<file path="src/rtl/mem_pkg.sv">
// Shared constants and types for the MEM key sequencer.
package mem_pkg;

    localparam int unsigned DEF_SET_W  = 2;
    localparam int unsigned DEF_CHAR_W = 8;

    localparam logic [7:0] CH_UA    = 8'h41;
    localparam logic [7:0] CH_UZ    = 8'h5A;
    localparam logic [7:0] CH_LA    = 8'h61;
    localparam logic [7:0] CH_LZ    = 8'h7A;
    localparam logic [7:0] CASE_OFS = 8'h20;

    typedef enum logic {
        UNKEYED = 1'b0,
        RUN     = 1'b1
    } state_t;

endpackage

</file>
<file path="src/rtl/mem_char_filter.sv">
// Classifies an ASCII character as a letter and folds lowercase to uppercase.
module mem_char_filter
    import mem_pkg::*;
#(
    parameter int unsigned CHAR_W = DEF_CHAR_W
) (
    input  logic [CHAR_W-1:0] char_i,
    output logic              is_letter_c_o,
    output logic [CHAR_W-1:0] upper_char_c_o
);

    logic is_upper;
    logic is_lower;

    // Range compare against the ASCII letter bounds, fold lowercase down by 0x20.
    always_comb begin
        is_upper       = (char_i >= CHAR_W'(CH_UA)) && (char_i <= CHAR_W'(CH_UZ));
        is_lower       = (char_i >= CHAR_W'(CH_LA)) && (char_i <= CHAR_W'(CH_LZ));
        is_letter_c_o  = is_upper || is_lower;
        upper_char_c_o = is_lower ? (char_i - CHAR_W'(CASE_OFS)) : char_i;
    end

endmodule

</file>
<file path="src/rtl/mem_key_sequencer.sv">
// Filters a character stream to letters and pairs each with the next key setting.
module mem_key_sequencer
    import mem_pkg::*;
#(
    parameter int unsigned KEY_LEN = 4,
    parameter int unsigned SET_W   = DEF_SET_W,
    parameter int unsigned CHAR_W  = DEF_CHAR_W,
    parameter int unsigned CNT_W   = 16
) (
    input  logic                     clk,
    input  logic                     rst,
    input  logic                     key_load,
    input  logic [KEY_LEN*SET_W-1:0] key_in,
    input  logic                     msg_start,
    input  logic                     in_valid,
    input  logic [CHAR_W-1:0]        in_char,
    output logic                     in_ready,
    output logic                     out_valid,
    output logic [CHAR_W-1:0]        out_char,
    output logic [SET_W-1:0]         out_setting,
    input  logic                     out_ready,
    output logic                     bad_char,
    output logic [CNT_W-1:0]         msg_len
);

    localparam int unsigned KEY_W = KEY_LEN * SET_W;
    localparam int unsigned IDX_W = (KEY_LEN > 1) ? $clog2(KEY_LEN) : 1;
    localparam logic [IDX_W-1:0] LAST_IDX = IDX_W'(KEY_LEN - 1);

    state_t             state_q, state_d;
    logic [KEY_W-1:0]   key_q, key_d;
    logic [IDX_W-1:0]   idx_q, idx_d;
    logic               out_valid_q, out_valid_d;
    logic [CHAR_W-1:0]  out_char_q, out_char_d;
    logic [SET_W-1:0]   out_setting_q, out_setting_d;
    logic               bad_char_q, bad_char_d;
    logic [CNT_W-1:0]   msg_len_q, msg_len_d;

    logic               is_letter;
    logic [CHAR_W-1:0]  upper_char;
    logic [IDX_W-1:0]   slot;
    logic [SET_W-1:0]   setting_sel;
    logic [CNT_W-1:0]   len_base;
    logic               accept;

    mem_char_filter #(
        .CHAR_W (CHAR_W)
    ) u_filter (
        .char_i         (in_char),
        .is_letter_c_o  (is_letter),
        .upper_char_c_o (upper_char)
    );

    // Input is taken only once keyed, never during a key load, and only when the output stage frees up.
    assign in_ready = (state_q == RUN) && !key_load && (!out_valid_q || out_ready);
    assign accept   = in_valid && in_ready;

    // A message restart forces this letter onto slot 0.
    always_comb begin
        slot        = msg_start ? '0 : idx_q;
        setting_sel = '0;
        for (int unsigned i = 0; i < KEY_LEN; i++) begin
            if (slot == IDX_W'(i)) begin
                setting_sel = key_q[i*SET_W +: SET_W];
            end
        end
        len_base = msg_start ? '0 : msg_len_q;
    end

    // Next-state logic for the FSM, key, slot index, counter and output stage.
    always_comb begin
        state_d       = state_q;
        key_d         = key_q;
        idx_d         = idx_q;
        out_valid_d   = out_valid_q && !out_ready;
        out_char_d    = out_char_q;
        out_setting_d = out_setting_q;
        bad_char_d    = 1'b0;
        msg_len_d     = msg_len_q;

        if (key_load) begin
            state_d   = RUN;
            key_d     = key_in;
            idx_d     = '0;
            msg_len_d = '0;
        end else begin
            if (msg_start) begin
                idx_d     = '0;
                msg_len_d = '0;
            end
            if (accept) begin
                if (is_letter) begin
                    out_valid_d   = 1'b1;
                    out_char_d    = upper_char;
                    out_setting_d = setting_sel;
                    idx_d         = (slot == LAST_IDX) ? '0 : slot + IDX_W'(1);
                    msg_len_d     = (&len_base) ? len_base : len_base + CNT_W'(1);
                end else begin
                    bad_char_d = 1'b1;
                end
            end
        end
    end

    // State and datapath registers with synchronous reset.
    always_ff @(posedge clk) begin
        if (rst) begin
            state_q       <= UNKEYED;
            key_q         <= '0;
            idx_q         <= '0;
            out_valid_q   <= 1'b0;
            out_char_q    <= '0;
            out_setting_q <= '0;
            bad_char_q    <= 1'b0;
            msg_len_q     <= '0;
        end else begin
            state_q       <= state_d;
            key_q         <= key_d;
            idx_q         <= idx_d;
            out_valid_q   <= out_valid_d;
            out_char_q    <= out_char_d;
            out_setting_q <= out_setting_d;
            bad_char_q    <= bad_char_d;
            msg_len_q     <= msg_len_d;
        end
    end

    assign out_valid   = out_valid_q;
    assign out_char    = out_char_q;
    assign out_setting = out_setting_q;
    assign bad_char    = bad_char_q;
    assign msg_len     = msg_len_q;

endmodule
</file>
<file path="config.mk">
export PLATFORM = ihp-sg13g2
export DESIGN_NAME = mem_key_sequencer
export DESIGN_NICKNAME = d
export VERILOG_FILES = /design/src/rtl/mem_pkg.sv /design/src/rtl/mem_char_filter.sv /design/src/rtl/mem_key_sequencer.sv
export SDC_FILE = /design/constraint.sdc
export NUM_CORES = 1
export LEC_CHECK = 0
export BUFFER_PORTS_ARGS = -buffer_cell sg13g2_buf_2
export CAP_MARGIN = 20
export CORE_MARGIN = 20
export CORE_UTILIZATION = 55
export DETAILED_ROUTE_END_ITERATION = 10
export PLACE_DENSITY = 0.81
export SLEW_MARGIN = 30
export SYNTH_ARGS = -nofsm -noshare
export SYNTH_HDL_FRONTEND = slang
export SYNTH_SLANG_ARGS = --single-unit
</file>
<file path="constraint.sdc">
create_clock -name clk -period 3.2 [get_ports clk]
set_input_delay 0.32 -clock clk [delete_from_list [all_inputs] [get_ports clk]]
set_output_delay 0.32 -clock clk [all_outputs]
set_load 0.005 [all_outputs]
</file>
<file path="ihp-sg13g2_excerpts/config.mk">
# From ihp-sg13g2/config.mk (excerpt)
# A value set with ?= is a default, which the design's own settings replace.
export DONT_USE_CELLS += \
sg13g2_lgcp_1 \
sg13g2_sighold \
sg13g2_slgcp_1 \
sg13g2_dfrbp_2
export IO_PLACER_V ?= Metal2
export IO_PLACER_H ?= Metal3
export MIN_ROUTING_LAYER    ?= Metal2
export MAX_ROUTING_LAYER    ?= Metal5
</file>
<file path="ihp-sg13g2_excerpts/tech.lef">
# From ihp-sg13g2/lef/sg13g2_tech.lef (excerpt)
LAYER Metal2
  TYPE ROUTING ;
  DIRECTION VERTICAL ;
  PITCH 0.48 ;
  WIDTH 0.20 ;
END Metal2
LAYER Metal3
  TYPE ROUTING ;
  DIRECTION HORIZONTAL ;
  PITCH 0.42 ;
  WIDTH 0.20 ;
END Metal3
LAYER Metal4
  TYPE ROUTING ;
  DIRECTION VERTICAL ;
  PITCH 0.48 ;
  WIDTH 0.20 ;
END Metal4
LAYER Metal5
  TYPE ROUTING ;
  DIRECTION HORIZONTAL ;
  PITCH 0.42 ;
  WIDTH 0.20 ;
END Metal5
# From ihp-sg13g2/lef/sg13g2_stdcell.lef (excerpt)
SITE CoreSite
  CLASS CORE ;
  SIZE 0.48 BY 3.78 ;
END CoreSite
</file>
<file path="ihp-sg13g2_excerpts/setRC.tcl">
# From ihp-sg13g2/setRC.tcl (excerpt)
# Resistance in kohm and capacitance in pF, per um of wire. Final timing uses extracted values instead.
set_layer_rc -layer Metal2 -resistance 2.53519E-03 -capacitance 1.69121E-04
set_layer_rc -layer Metal3 -resistance 1.54329E-03 -capacitance 1.82832E-04
set_layer_rc -layer Metal4 -resistance 6.31424E-04 -capacitance 1.66454E-04
set_layer_rc -layer Metal5 -resistance 6.84051E-04 -capacitance 8.57431E-05
set_wire_rc -signal -resistance 2.07259E-03 -capacitance 1.73072E-04
set_wire_rc -clock -resistance 2.48603E-03 -capacitance 1.44812E-04
</file>
<file path="ihp-sg13g2_excerpts/cells.lib">
/* Excerpt of the cell library that the flow read, with its values unchanged. It holds, for a
   selection of cell families, the type with the most total area after synthesis (run 1). It also
   covers part of the worst setup path after layout (run 1). Delay tables are given for some arcs of
   that path, cut to the rows and columns near its slews and loads. Of an arc's conditions, only
   those that set its delay on the path are kept. Everything else is left out. */
/* ihp-sg13g2/lib/sg13g2_stdcell_typ_1p20V_25C.lib */
library (sg13g2_stdcell_typ_1p20V_25C) {
  delay_model : table_lookup;
  capacitive_load_unit (1,pf);
  leakage_power_unit : "1pW";
  time_unit : "1ns";
  voltage_unit : "1V";
  nom_temperature : 25;
  nom_voltage : 1.2;
  operating_conditions (sg13g2_stdcell_typ_1p20V_25C) {
    process : 1;
    temperature : 25;
    voltage : 1.2;
  }
  lu_table_template (TIMING_DELAY_7x7ds1) {
    variable_1 : input_net_transition;
    variable_2 : total_output_net_capacitance;
  }
  cell (sg13g2_a21o_1) {
    area : 12.7008;
    pin (X) {
      direction : "output";
      function : "((A1*A2)+B1)";
      timing () {
        related_pin : "A2";
        timing_sense : positive_unate;
        timing_type : combinational;
        when : "!B1";
        cell_fall (TIMING_DELAY_7x7ds1) {
          index_1 ("0.0186, 0.0966");
          index_2 ("0.001, 0.0234");
          values ( \
            "0.100553, 0.165033", \
            "0.131804, 0.196942" \
          );
        }
      }
    }
    pin (A1) {
      direction : "input";
      capacitance : 0.00271758;
      rise_capacitance : 0.00270998;
      fall_capacitance : 0.00272519;
    }
    pin (A2) {
      direction : "input";
      capacitance : 0.00280734;
      rise_capacitance : 0.00285139;
      fall_capacitance : 0.00276328;
    }
    pin (B1) {
      direction : "input";
      capacitance : 0.00263163;
      rise_capacitance : 0.00269596;
      fall_capacitance : 0.00256731;
    }
  }
  cell (sg13g2_a21oi_1) {
    area : 9.072;
    cell_leakage_power : 114.477;
    pin (Y) {
      direction : "output";
      function : "!((A1*A2)+B1)";
      timing () {
        related_pin : "A2";
        timing_sense : negative_unate;
        timing_type : combinational;
        cell_fall (TIMING_DELAY_7x7ds1) {
          index_1 ("0.0186, 0.0966");
          index_2 ("0.001, 0.0234");
          values ( \
            "0.0437264, 0.138243", \
            "0.0725252, 0.175583" \
          );
        }
      }
    }
    pin (A1) {
      direction : "input";
      capacitance : 0.00301392;
      rise_capacitance : 0.00298592;
      fall_capacitance : 0.00304192;
    }
    pin (A2) {
      direction : "input";
      capacitance : 0.00304949;
      rise_capacitance : 0.00309582;
      fall_capacitance : 0.00300316;
    }
    pin (B1) {
      direction : "input";
      capacitance : 0.00287829;
      rise_capacitance : 0.0029488;
      fall_capacitance : 0.00280779;
    }
  }
  cell (sg13g2_a221oi_1) {
    area : 14.5152;
    pin (Y) {
      direction : "output";
      function : "!((A1*A2)+(B1*B2)+C1)";
      timing () {
        related_pin : "A1";
        timing_sense : negative_unate;
        timing_type : combinational;
        when : "(A2 * B1 * !B2 * !C1)";
        cell_rise (TIMING_DELAY_7x7ds1) {
          index_1 ("0.0186, 0.0966");
          index_2 ("0.001, 0.0234, 0.039, 0.0648");
          values ( \
            "0.10679, 0.30735, 0.444921, 0.671691", \
            "0.135137, 0.3378, 0.475713, 0.703604" \
          );
        }
      }
    }
    pin (A1) {
      direction : "input";
      capacitance : 0.00296655;
      rise_capacitance : 0.00294125;
      fall_capacitance : 0.00299185;
    }
    pin (A2) {
      direction : "input";
      capacitance : 0.00300247;
      rise_capacitance : 0.00305076;
      fall_capacitance : 0.00295419;
    }
    pin (B1) {
      direction : "input";
      capacitance : 0.00292453;
      rise_capacitance : 0.00291621;
      fall_capacitance : 0.00293285;
    }
    pin (B2) {
      direction : "input";
      capacitance : 0.00302059;
      rise_capacitance : 0.00308525;
      fall_capacitance : 0.00295594;
    }
    pin (C1) {
      direction : "input";
      capacitance : 0.0028559;
      rise_capacitance : 0.00293337;
      fall_capacitance : 0.00277843;
    }
  }
  cell (sg13g2_and4_1) {
    area : 14.5152;
    pin (X) {
      direction : "output";
      function : "(A*B*C*D)";
      timing () {
        related_pin : "C";
        timing_sense : positive_unate;
        timing_type : combinational;
        cell_rise (TIMING_DELAY_7x7ds1) {
          index_1 ("0.0186, 0.0966, 0.174");
          index_2 ("0.001, 0.0234");
          values ( \
            "0.135677, 0.218892", \
            "0.163985, 0.247489", \
            "0.185561, 0.270213" \
          );
        }
      }
    }
    pin (A) {
      direction : "input";
      capacitance : 0.00236977;
      rise_capacitance : 0.0023564;
      fall_capacitance : 0.00238314;
    }
    pin (B) {
      direction : "input";
      capacitance : 0.00249579;
      rise_capacitance : 0.00253026;
      fall_capacitance : 0.00246131;
    }
    pin (C) {
      direction : "input";
      capacitance : 0.00249119;
      rise_capacitance : 0.00253497;
      fall_capacitance : 0.00244741;
    }
    pin (D) {
      direction : "input";
      capacitance : 0.00249915;
      rise_capacitance : 0.00255237;
      fall_capacitance : 0.00244592;
    }
  }
  cell (sg13g2_buf_1) {
    area : 7.2576;
    pin (X) {
      direction : "output";
      function : "A";
      timing () {
        related_pin : "A";
        timing_sense : positive_unate;
        timing_type : combinational;
        cell_rise (TIMING_DELAY_7x7ds1) {
          index_1 ("0.174, 0.3294, 0.6408");
          index_2 ("0.0234, 0.039");
          values ( \
            "0.170779, 0.214343", \
            "0.202704, 0.246186", \
            "0.249008, 0.292117" \
          );
        }
      }
    }
    pin (A) {
      direction : "input";
      capacitance : 0.00226339;
      rise_capacitance : 0.00229273;
      fall_capacitance : 0.00223405;
    }
  }
  cell (sg13g2_dfrbpq_1) {
    area : 48.9888;
    cell_leakage_power : 510.516;
    pin (Q) {
      direction : "output";
      function : "IQ";
    }
    pin (CLK) {
      direction : "input";
      capacitance : 0.00276968;
      rise_capacitance : 0.00296935;
      fall_capacitance : 0.00253673;
    }
    pin (D) {
      direction : "input";
      capacitance : 0.00141962;
      rise_capacitance : 0.00140953;
      fall_capacitance : 0.00142972;
    }
    pin (RESET_B) {
      direction : "input";
      capacitance : 0.00508666;
      rise_capacitance : 0.00509659;
      fall_capacitance : 0.00507838;
    }
    ff (IQ,IQN) {
      clear : "RESET_B'";
      clocked_on : "CLK";
      next_state : "D";
    }
  }
  cell (sg13g2_nand2_1) {
    area : 7.2576;
    cell_leakage_power : 81.2456;
    pin (Y) {
      direction : "output";
      function : "!(A*B)";
    }
    pin (A) {
      direction : "input";
      capacitance : 0.00288593;
      rise_capacitance : 0.00292764;
      fall_capacitance : 0.00284422;
    }
    pin (B) {
      direction : "input";
      capacitance : 0.00297812;
      rise_capacitance : 0.00309603;
      fall_capacitance : 0.0028602;
    }
  }
  cell (sg13g2_nor3_1) {
    area : 9.072;
    pin (Y) {
      direction : "output";
      function : "!(A+B+C)";
      timing () {
        related_pin : "B";
        timing_sense : negative_unate;
        timing_type : combinational;
        cell_rise (TIMING_DELAY_7x7ds1) {
          index_1 ("0.0186, 0.0966, 0.174");
          index_2 ("0.001, 0.0234, 0.039");
          values ( \
            "0.0713288, 0.270165, 0.406929", \
            "0.0964829, 0.298894, 0.436026", \
            "0.112423, 0.325133, 0.462346" \
          );
        }
      }
    }
    pin (A) {
      direction : "input";
      capacitance : 0.00301098;
      rise_capacitance : 0.00297013;
      fall_capacitance : 0.00305182;
    }
    pin (B) {
      direction : "input";
      capacitance : 0.00302226;
      rise_capacitance : 0.00301265;
      fall_capacitance : 0.00303188;
    }
    pin (C) {
      direction : "input";
      capacitance : 0.00289876;
      rise_capacitance : 0.00297618;
      fall_capacitance : 0.00282134;
    }
  }
}
</file>
Use of the excerpt's cells after synthesis (run 1)

Cells by type:

| cell type        | number | area of all instances (um^2) |
|---|---|---|
| dfrbpq_1         | 39     | 1,910.6 |
| nand2_1          | 36     | 261.3 |
| a21oi_1          | 26     | 235.9 |
| nor3_1           | 10     | 90.7 |
| buf_1            | 6      | 43.5 |
| a221oi_1         | 2      | 29.0 |
| and4_1           | 2      | 29.0 |
| a21o_1           | 1      | 12.7 |
| other types (22) | 111    | 1,066.8 |
| total            | 233    | 3,679.5 |

Slew, load and delay along the final worst setup path (run 1)

Extracted parasitics: loads include the wires, and delays are computed at the effective capacitance, not at the whole load.

Path type: input to register
Arrival at the input port: 0.3200 ns

Arcs:

| cell type | timing arc | edge in and out | input wire delay (ns) | input slew (ns) | output load (pF) | arc delay (ns) | output arrival (ns) |
|---|---|---|---|---|---|---|---|
| buf_2     | A to X     | fall to fall    | 0.0000                | 0.0001          | 0.0110           | 0.0658         | 0.3858 |
| a21o_1    | A2 to X    | fall to fall    | 0.0001                | 0.0287          | 0.0034           | 0.1116         | 0.4975 |
| a221oi_1  | A1 to Y    | fall to rise    | 0.0000                | 0.0282          | 0.0269           | 0.3414         | 0.8389 |
| buf_1     | A to X     | rise to rise    | 0.0007                | 0.3871          | 0.0339           | 0.2402         | 1.0799 |
| and4_1    | C to X     | rise to rise    | 0.0003                | 0.1454          | 0.0099           | 0.2110         | 1.2912 |
| a21oi_1   | A2 to Y    | rise to fall    | 0.0001                | 0.0646          | 0.0073           | 0.0888         | 1.3800 |
| nor3_1    | B to Y     | fall to rise    | 0.0001                | 0.0689          | 0.0042           | 0.1158         | 1.4958 |

Arrival: 1.4959 ns
Data required time: 3.2887 ns
Slack: 1.7928 ns

==> results of run 1 <==
## placed cells by master (no fill, tap or decap), drive strengths merged, types with 5 or more instances in the layout
cell	netlist	final
buf	12	72
dfrbpq	39	39
tiehi	1	39
nand2	37	37
a21oi	26	26
inv	12	13
o21ai	12	12
nor2	11	11
nand3	11	11
nor3	11	11
and2	9	9
nand2b	8	8
nor2b	8	8
xor2	7	7
nand4	7	7
nor4	5	5
## final cells by class
class | instances | area share [%]
repair buffers | 63 | 12.1
flip-flops and latches | 39 | 42.2
multi-input cells | 169 | 35.1
inverters | 12 | 1.44
tie cells | 39 | 6.25
clock inverters | 1 | 0.120
clock buffers | 9 | 2.88
## Yosys cell counts (6+ instances only)
master / count / area share [%]
o21ai_1: 12 / 3.0
a21oi_1: 26 / 6.4
nor3_1: 10 / 2.5
nand4_1: 7 / 2.1
dfrbpq_1: 39 / 52
nand2b_1: 8 / 2.0
inv_1: 12 / 1.8
nand3_1: 11 / 2.7
nor2_1: 11 / 2.2
xor2_1: 7 / 2.8
nor2b_1: 6 / 1.5
buf_1: 6 / 1.2
nand2_1: 36 / 7.1
and2_1: 9 / 2.2
## power by group through the flow
stage                     Clock (mW)  Combinational, mW  Sequential, mW
after floorplan                    0             0.0228           0.676
after global placement             0             0.0374           0.676
after detailed placement           0             0.0381           0.677
after CTS                      0.215             0.0384           0.668
after global routing           0.235             0.0443           0.668
final                          0.212             0.0392           0.669
## flip-flops by register name, indices dropped and copies added (netlist names)
name and flops:
msg_len 16, key_q 8, out_char 8, idx_q 2
out_setting 2, bad_char 1, out_valid 1, state_q 1
## stage by stage
stage	hold slack (ns)	std cells	cell area [sq um]	utilization [%]	power, mW
final	0.230	332	4530	73.4	0.920
after global routing	0.217	332	4530	73.4	0.947
after CTS	0.224	332	4530	73.4	0.922
after detailed placement	0.271	322	4390	71.2	0.715
after global placement	0.264	322	4390	71.2	0.714
after floorplan	0.263	271	3960	-	0.699
## routing by layer
| layer | track usage [%] | wire [um] | vias up |
|---|---|---|---|
| Metal5 | 0 | 0 | - |
| Metal4 | 0.130 | 160 | 0 |
| Metal3 | 10.9 | 2900 | 38 |
| Metal2 | 17.9 | 3990 | 800 |
| Metal1 | - | - | 981 |
## path summary, 6_finish.rpt
kind	to	slack (ns)	cells past startpoint
max	msg_len[10]	1.79	7
min reg2reg	out_char[5]	0.27	1
max reg2reg	msg_len[8]	1.81	5
min	out_char[1]	0.23	2
## cell families (layout without fill, tap and decap cells)
group	count (synthesis)	after routing	synth area share, %
other	1	39	0.197
DFF	39	39	51.9
AOI/OAI and AO/OA	43	43	11.1
buffers and inverters	24	85	4.73
and+or+nand+nor	118	118	28.9
xor gates and xnor gates	8	8	3.16
==> flow_metrics.env, run 1 <==
export IMPL_cts_root_buf="buf_4"
export IMPL_clk_transition_reported_paths_ns=0.04
export IMPL_seq_area_frac_synth_pct=51.9
export IMPL_die_w_um=122
export IMPL_yosys_cell_types_count=30
export IMPL_syn_instance_count=233
export IMPL_setup_viol=0
export IMPL_powerDensity_nw_per_um2=203
export IMPL_cts_setup_buffers=0
export IMPL_finalClockSkew_ns=0.00372
export IMPL_synth_main_ff_cell="dfrbpq_1"
export IMPL_p_seq_share_pct=72.7
export IMPL_grt_pass1_wl_mm=11.4
export IMPL_dp_final_hpwl_mm=5.56
export IMPL_htreeDepth=3
export IMPL_setup_tns_final_ns=0
export IMPL_path_buf_inv=2
export IMPL_drtIter0Drc=95
export IMPL_crit_fanout=8
export IMPL_final_layout_size_suffix_gt1_share_pct=19.0
export IMPL_io_buffers=49
export IMPL_worstSetupPathType="in2reg"
export IMPL_critPathArrivalTime_ns=1.50
export IMPL_grt_pass1_vias=1866
export IMPL_area_delta_synth_final_pct=23.1
export IMPL_drtAntennaViolNets=0
export IMPL_hp_start="rst"
export IMPL_n_tap_cell=0
export IMPL_crit_path_start="in_char[1]"
export IMPL_multiInputGateArea_sq_um=1590
export IMPL_clkPwrFrac_pct=23.1
export IMPL_worst_ep_required_time_ns=3.29
export IMPL_die_h_um=122
export IMPL_overflow=0
export IMPL_ir_drop_mv=2.83
export IMPL_switching_power_mw=0.135
export IMPL_cts_resized=0
export IMPL_cp_start_kind="primary input"
export IMPL_drv_cap=0
export IMPL_dr_pass1_iters=4
export IMPL_worst_slew_pin_slew_ns=0.387
export IMPL_drv_fanout=0
export IMPL_antenna_diode_count=0
export IMPL_clk_path_buf_depth=2
export IMPL_wl_per_cell_um=21.2
export IMPL_fmax_mhz=711
export IMPL_r2r_start="msg_len[0]"
export IMPL_status="completed"
export IMPL_p_int_mw=0.785
export IMPL_fin_crit_sh_pct=44.0
export IMPL_path_cells="buf_2 > a21o_1 > a221oi_1 > buf_1 > and4_1 > a21oi_1 > nor3_1"
export IMPL_tritoncts="built"
export IMPL_combPwrFrac_pct=4.3
export IMPL_cpPeakStageDelay_ns=0.34
export IMPL_num_rows=20
export IMPL_antenna_found_initial=0
export IMPL_place_ws_ns=1.56
export IMPL_fin_ws_ns=1.79
export IMPL_ys_warn_count=1
export IMPL_regArea_sq_um=1910
export IMPL_drt_total_wl_mm=7.05
export IMPL_syn_area_sq_um=3680
export IMPL_clock_latency_ns=0.23
export IMPL_drc_errors=0
export IMPL_finalHoldViolCount=0
export IMPL_die_area_sq_um=14800
export IMPL_layout_nets=355
export IMPL_routabilityCongestion=0.494
export IMPL_p_leak_nw=117
export IMPL_grt_use_total_pct=7.00
export IMPL_post_route_min_period_ns=1.41
export IMPL_cts_sinks=39
export IMPL_avgSynthCellArea_sq_um=15.8
export IMPL_rsz0062_at_grt="no"
export IMPL_cpMaxStageDelayCell="a221oi_1"
export IMPL_grt_start_max_net_pins=9
export IMPL_cts_buffers=9
export IMPL_min_path_type="in2reg"
export IMPL_holdBufCountCts=0
export IMPL_drv_slew=0
export IMPL_viasPerCell=5.48
export IMPL_cp_top_family="compound AO/OA/AOI/OAI gates"
export IMPL_vias=1819
export IMPL_initial_core_util_pct=59.6
export IMPL_core_region_area_sq_um=6170
export IMPL_slew_headroom_pct=84.6
export IMPL_io_pins=51
export IMPL_ys_ff_latch=39
export IMPL_critPathCaptureType="flip-flop"
export IMPL_n_fill_cell=322
export IMPL_switching_share_pct=14.7
Power figures use the tool's default switching activity.
==> run 2, diff against run 1 <==
--- a/config.mk
+++ b/config.mk
@@ -8,9 +8,9 @@
 export BUFFER_PORTS_ARGS = -buffer_cell sg13g2_buf_2
 export CAP_MARGIN = 20
 export CORE_MARGIN = 20
-export CORE_UTILIZATION = 55
+export CORE_UTILIZATION = 49
 export DETAILED_ROUTE_END_ITERATION = 10
-export PLACE_DENSITY = 0.81
+export PLACE_DENSITY = 0.76
 export SLEW_MARGIN = 30
 export SYNTH_ARGS = -nofsm -noshare
 export SYNTH_HDL_FRONTEND = slang
==> constraint.sdc (replaced) <==
create_clock -name clk -period 1.29 [get_ports clk]
set_input_delay 0.129 -clock clk [delete_from_list [all_inputs] [get_ports clk]]
set_output_delay 0.129 -clock clk [all_outputs]
set_load 0.005 [all_outputs]
==> run 2 against run 1 <==
Die area up 8.1%. Via count up 0.99%. Power up 150%. Core utilization down 9.0 points. Critical path type is now reg2reg. Largest cell class unchanged. Largest power group unchanged.
==> flow_metrics.env, run 2 (synthesized netlist as in run 1, its figures left out) <==
export IMPL_routabilityCongestion=0.545
export IMPL_status="completed"
export IMPL_placed_cell_area_sq_um=4470
export IMPL_finalClockSkew_ns=0.00646
export IMPL_core_region_area_sq_um=7190
export IMPL_grt_start_max_net_pins=9
export IMPL_dp_final_hpwl_mm=5.57
export IMPL_clkPwrFrac_pct=22.6
export IMPL_cp_top_family="simple AND/OR/NAND/NOR gates"
export IMPL_multiInputGateArea_sq_um=1590
export IMPL_crit_fanout=7
export IMPL_drc_errors=0
export IMPL_final_cell_area_sq_um=4630
export IMPL_grt_pass1_vias=1930
export IMPL_cpMaxStageDelayCell="dfrbpq_2"
export IMPL_cp_start_kind="flip-flop"
export IMPL_cpPeakStageDelay_ns=0.22
export IMPL_worst_slew_pin_slew_ns=0.273
export IMPL_final_cell_mix="55 x buf_2, 39 x tiehi, 38 x dfrbpq_1"
export IMPL_cts_buffers=9
export IMPL_critPathArrivalTime_ns=1.28
export IMPL_drv_cap=0
export IMPL_stdcell_count=339
export IMPL_combPwrFrac_pct=4.4
export IMPL_clock_latency_ns=0.22
export IMPL_fin_ws_ns=0.107
export IMPL_rsz0062_at_grt="no"
export IMPL_tritoncts="built"
export IMPL_hp_start="key_in[7]"
export IMPL_drt_total_wl_mm=7.01
export IMPL_place_ws_ns=0.0193
export IMPL_fmax_mhz=845
export IMPL_p_int_mw=1.95
export IMPL_layout_nets=362
export IMPL_grt_pass1_wl_mm=11.3
export IMPL_r2r_start="msg_len[0]"
export IMPL_crit_path_start="msg_len[0]"
export IMPL_post_route_util_pct=64.4
export IMPL_num_rows=22
export IMPL_die_w_um=127
export IMPL_worstSetupPathType="reg2reg"
export IMPL_cts_root_buf="buf_4"
export IMPL_grt_use_total_pct=6.39
export IMPL_finalHoldViolCount=0
export IMPL_overflow=0
export IMPL_switching_power_mw=0.324
export IMPL_die_h_um=127
export IMPL_switching_share_pct=14.2
export IMPL_layout_commonest_cell="buf_2"
export IMPL_clk_path_buf_depth=2
export IMPL_fin_crit_sh_pct=91.7
export IMPL_holdBufCountCts=0
export IMPL_path_buf_inv=1
export IMPL_htreeDepth=3
export IMPL_area_delta_synth_final_pct=25.8
export IMPL_cts_sinks=39
export IMPL_antenna_diode_count=0
export IMPL_drtIter0Drc=57
export IMPL_post_route_min_period_ns=1.18
export IMPL_dr_pass1_iters=4
export IMPL_initial_core_util_pct=51.2
export IMPL_regArea_sq_um=1910
export IMPL_slew_headroom_pct=89.1
export IMPL_dp_cells=327
export IMPL_worst_ep_required_time_ns=1.38
export IMPL_wl_per_cell_um=20.7
export IMPL_final_layout_size_suffix_gt1_share_pct=21.8
export IMPL_path_cells="nor2b_1 > nand4_1 > buf_2 > nor4_2 > nand2_2 > o21ai_1"
export IMPL_vias=1837
export IMPL_drv_fanout=0
export IMPL_antenna_found_initial=0
export IMPL_io_pins=51
export IMPL_drv_slew=0
export IMPL_clk_transition_reported_paths_ns=0.04
export IMPL_powerDensity_nw_per_um2=491
export IMPL_setup_viol=0
export IMPL_viasPerCell=5.42
export IMPL_p_seq_share_pct=72.9
export IMPL_n_tap_cell=0
export IMPL_p_leak_nw=180
export IMPL_io_buffers=49
export IMPL_n_fill_cell=374
export IMPL_largest_register_ffs=16
export IMPL_drtAntennaViolNets=0
export IMPL_setup_tns_final_ns=0
export IMPL_min_path_type="in2reg"
export IMPL_ir_drop_mv=3.73
export IMPL_critPathCaptureType="flip-flop"
export IMPL_die_area_sq_um=16000
run 2: per-layer routing:
layer / wire (um) / global-route usage (%) / share of wire, %
Metal2: 3510 / 15.7 / 50
Metal3: 3360 / 10.5 / 48
Metal4: 143 / 0 / 2.0
Metal5: 0 / 0 / 0
run 2: area by class of cell:
class                           instances  area share (%)
Inverter                               12            1.41
Clock inverter                          1           0.118
Tie cell                               39            6.11
Multi-Input combinational cell        169            34.3
Sequential cell                        39            41.3
Timing Repair Buffer                   70            13.9
Clock buffer                            9            2.82
run 2: timing repair:
action / in CTS / in global routing
endpoints found under the setup margin: 0 / 16
resized for setup: 0 / 4
setup buffers: 0 / 2
run 2: tightest hold or removal path, cell delays in order:
cell	delay [ns]
buf_2	0.06
nand2_1	0.03
a21oi_1	0.05
run 2: path summary, 6_finish.rpt:
kind / to / slack [ns] / cells after the start
worst max-delay path: msg_len[7] / 0.11 / 6
worst min-delay path: key_q[7] / 0.08 / 3
worst max register to register: msg_len[7] / 0.11 / 6
worst min register to register: out_char[7] / 0.27 / 1
run 2: metrics by stage:
step / hold WS [ns] / total power, mW
after floorplan: 0.235 / 1.73
after global placement: 0.264 / 1.77
after detailed placement: 0.266 / 1.78
after CTS: 0.0678 / 2.29
after global routing: 0.0583 / 2.34
final: 0.0819 / 2.28
run 2: power groups by stage:
stage / combinational (mW) / clock [mW] / sequential [mW]
floorplan: 0.0566 / 0 / 1.68
global placement: 0.0964 / 0 / 1.68
detailed placement: 0.0986 / 0 / 1.68
CTS: 0.0991 / 0.534 / 1.66
global route: 0.113 / 0.573 / 1.66
finish: 0.101 / 0.515 / 1.66
==> run 3, diff against run 2 <==
--- a/config.mk
+++ b/config.mk
@@ -7,6 +7,7 @@
 export LEC_CHECK = 0
 export BUFFER_PORTS_ARGS = -buffer_cell sg13g2_buf_2
 export CAP_MARGIN = 20
+export CORE_ASPECT_RATIO = 0.75
 export CORE_MARGIN = 20
 export CORE_UTILIZATION = 49
 export DETAILED_ROUTE_END_ITERATION = 10
==> run 3 against run 2 <==
Cell count up 0.59%. Critical path depth unchanged. Register-to-register slack about the same. Fmax is 0.68% lower. Power up 0.32%. Clock skew shrank 0.0020 ns. First-iteration DRC count grew 16%. Clock-buffer cell count unchanged. Core utilization hardly changed. Critical path type unchanged. Largest power group unchanged.
==> flow_metrics.env, run 3 (synthesized netlist as in run 1, its figures left out) <==
export IMPL_post_route_min_period_ns=1.19
export IMPL_groute_layer_metal3_usage_pct=10.8
export IMPL_cp_top_family="simple AND/OR/NAND/NOR gates"
export IMPL_regArea_sq_um=1910
export IMPL_dp_final_hpwl_mm=5.67
export IMPL_metal3_length_mm=3.30
export IMPL_finalClockSkew_ns=0.00442
export IMPL_routabilityCongestion=0.541
export IMPL_drv_fanout=0
export IMPL_powerDensity_nw_per_um2=494
export IMPL_p_leak_nw=176
export IMPL_layout_commonest_cell="buf_2"
export IMPL_die_area_sq_um=16100
export IMPL_worst_slew_pin_slew_ns=0.193
export IMPL_largest_register_ffs=16
export IMPL_grt_busiest_layer="Metal2"
export IMPL_multiInputGateArea_sq_um=1600
export IMPL_path_cells="and3_1 > nand4_1 > buf_2 > nor4_2 > nor2_1 > a221oi_1"
export IMPL_setup_tns_final_ns=0
export IMPL_overflow=0
export IMPL_crit_fanout=5
export IMPL_clk_path_buf_depth=2
export IMPL_cpMaxStageDelayCell="dfrbpq_1"
export IMPL_drv_cap=0
export IMPL_viasPerCell=5.13
export IMPL_status="completed"
export IMPL_rsz0062_at_grt="no"
export IMPL_cts_root_buf="buf_4"
export IMPL_path_buf_inv=1
export IMPL_worstSetupPathType="reg2reg"
export IMPL_critPathCaptureType="flip-flop"
export IMPL_io_pins=51
export IMPL_fmax_mhz=839
export IMPL_slew_headroom_pct=92.3
export IMPL_clk_transition_reported_paths_ns=0.04
export IMPL_dr_pass1_iters=4
export IMPL_wl_per_cell_um=20.7
export IMPL_drc_errors=0
export IMPL_cts_sinks=39
export IMPL_clock_latency_ns=0.23
export IMPL_wl_metal2_mm=3.68
export IMPL_die_w_um=140
export IMPL_grt_pass1_wl_mm=11.2
export IMPL_placed_cell_area_sq_um=4470
export IMPL_wl_metal4_um=80
export IMPL_n_tap_cell=0
export IMPL_setup_viol=0
export IMPL_htreeDepth=3
export IMPL_drv_slew=0
export IMPL_antenna_diode_count=0
export IMPL_core_region_area_sq_um=7170
export IMPL_min_path_type="in2reg"
export IMPL_ir_drop_mv=5.85
export IMPL_drtIter0Drc=66
export IMPL_num_rows=19
export IMPL_area_delta_synth_final_pct=25.5
export IMPL_tritoncts="built"
export IMPL_final_cell_mix="56 x buf_2, 39 x dfrbpq_1, 39 x tiehi"
export IMPL_worst_ep_required_time_ns=1.36
export IMPL_antenna_found_initial=0
export IMPL_grt_start_max_net_pins=9
export IMPL_cp_start_kind="flip-flop"
export IMPL_io_buffers=49
export IMPL_final_cell_area_sq_um=4620
export IMPL_vias=1748
export IMPL_cpPeakStageDelay_ns=0.22
export IMPL_finalHoldViolCount=0
export IMPL_n_fill_cell=396
export IMPL_ff2ff_setup_slack_ns=0.1
export IMPL_grt_use_metal2_pct=15.6
export IMPL_grt_pass1_vias=1812
export IMPL_drtAntennaViolNets=0
export IMPL_grt_use_total_pct=6.42
export IMPL_hp_start="rst"
export IMPL_gr_usage_metal4_pct=0
export IMPL_critPathArrivalTime_ns=1.27
export IMPL_r2r_start="msg_len[8]"
export IMPL_initial_core_util_pct=51.3
export IMPL_reg2reg_depth=6
export IMPL_drt_total_wl_mm=7.06
export IMPL_layout_nets=364
export IMPL_die_h_um=115
export IMPL_fin_crit_sh_pct=92.3
export IMPL_hold_end="key_q[0]"
export IMPL_final_layout_size_suffix_gt1_share_pct=20.8
export IMPL_hold_depth=2
export IMPL_cts_buffers=9
export IMPL_worst_r2r_endpoint="msg_len[13]"
export IMPL_cts_setup_buffers=0
run 3: cell types whose count changed in the layout (fill, tap and decap cells not counted), sizes merged:
cell / previous run / this run
buf: 79 / 81
run 3: power by group:
group	switching, mW	internal [mW]	total, mW
Combinational	0.0601	0.0387	0.0989
Sequential	0.00598	1.65	1.66
Clock	0.267	0.258	0.525
Total	0.333	1.95	2.28
run 3: worst max-delay path by stage:
stage,startpoint,to,slack (ns),depth (start not counted)
after detailed placement,in_char[1],msg_len[13],0.02,8
final,msg_len[8],msg_len[13],0.1,6
after CTS,msg_len[0],msg_len[13],0.06,6
after global routing,msg_len[12],msg_len[13],0.01,6
after floorplan,msg_len[7],msg_len[13],0.19,5
after global placement,in_char[1],msg_len[13],0.02,8
run 3: what timing repair did:
item / CTS / global route
hold buffers: 0 / 0
endpoints found under the setup margin: 0 / 2
resized for setup: 0 / 2
run 3: layer usage:
layer / share of wire, % / vias up
Metal5: 0 / -
Metal1: - / 1002
Metal3: 47 / 23
Metal4: 1.1 / 0
Metal2: 52 / 723
run 3: metrics by stage:
stage | util (%) | hold WS [ns] | setup WS, ns | total power [mW] | cells
2_1_floorplan | - | 0.235 | 0.193 | 1.73 | 271
3_3_place_gp | 62.3 | 0.264 | 0.0190 | 1.77 | 331
3_5_place_dp | 62.3 | 0.267 | 0.0228 | 1.78 | 331
4_1_cts | 64.2 | 0.0622 | 0.0557 | 2.30 | 341
5_1_grt | 64.4 | 0.0560 | 0.0134 | 2.36 | 341
6_report | 64.4 | 0.0685 | 0.0987 | 2.28 | 341
run 3: layout make-up:
class | instances | share of cell area [%]
Sequential cell | 39 | 41.4
Multi-Input combinational cell | 169 | 34.6
Timing Repair Buffer | 72 | 13.5
Tie cell | 39 | 6.13
Clock buffer | 9 | 2.83
Inverter | 12 | 1.41
Clock inverter | 1 | 0.118
run 3: worst register-to-register path: stages (launching register included):
cell      delay, ns
dfrbpq_1       0.22
and3_1         0.16
nand4_1        0.12
buf_2          0.13
nor4_2         0.17
nor2_1         0.08
a221oi_1       0.16
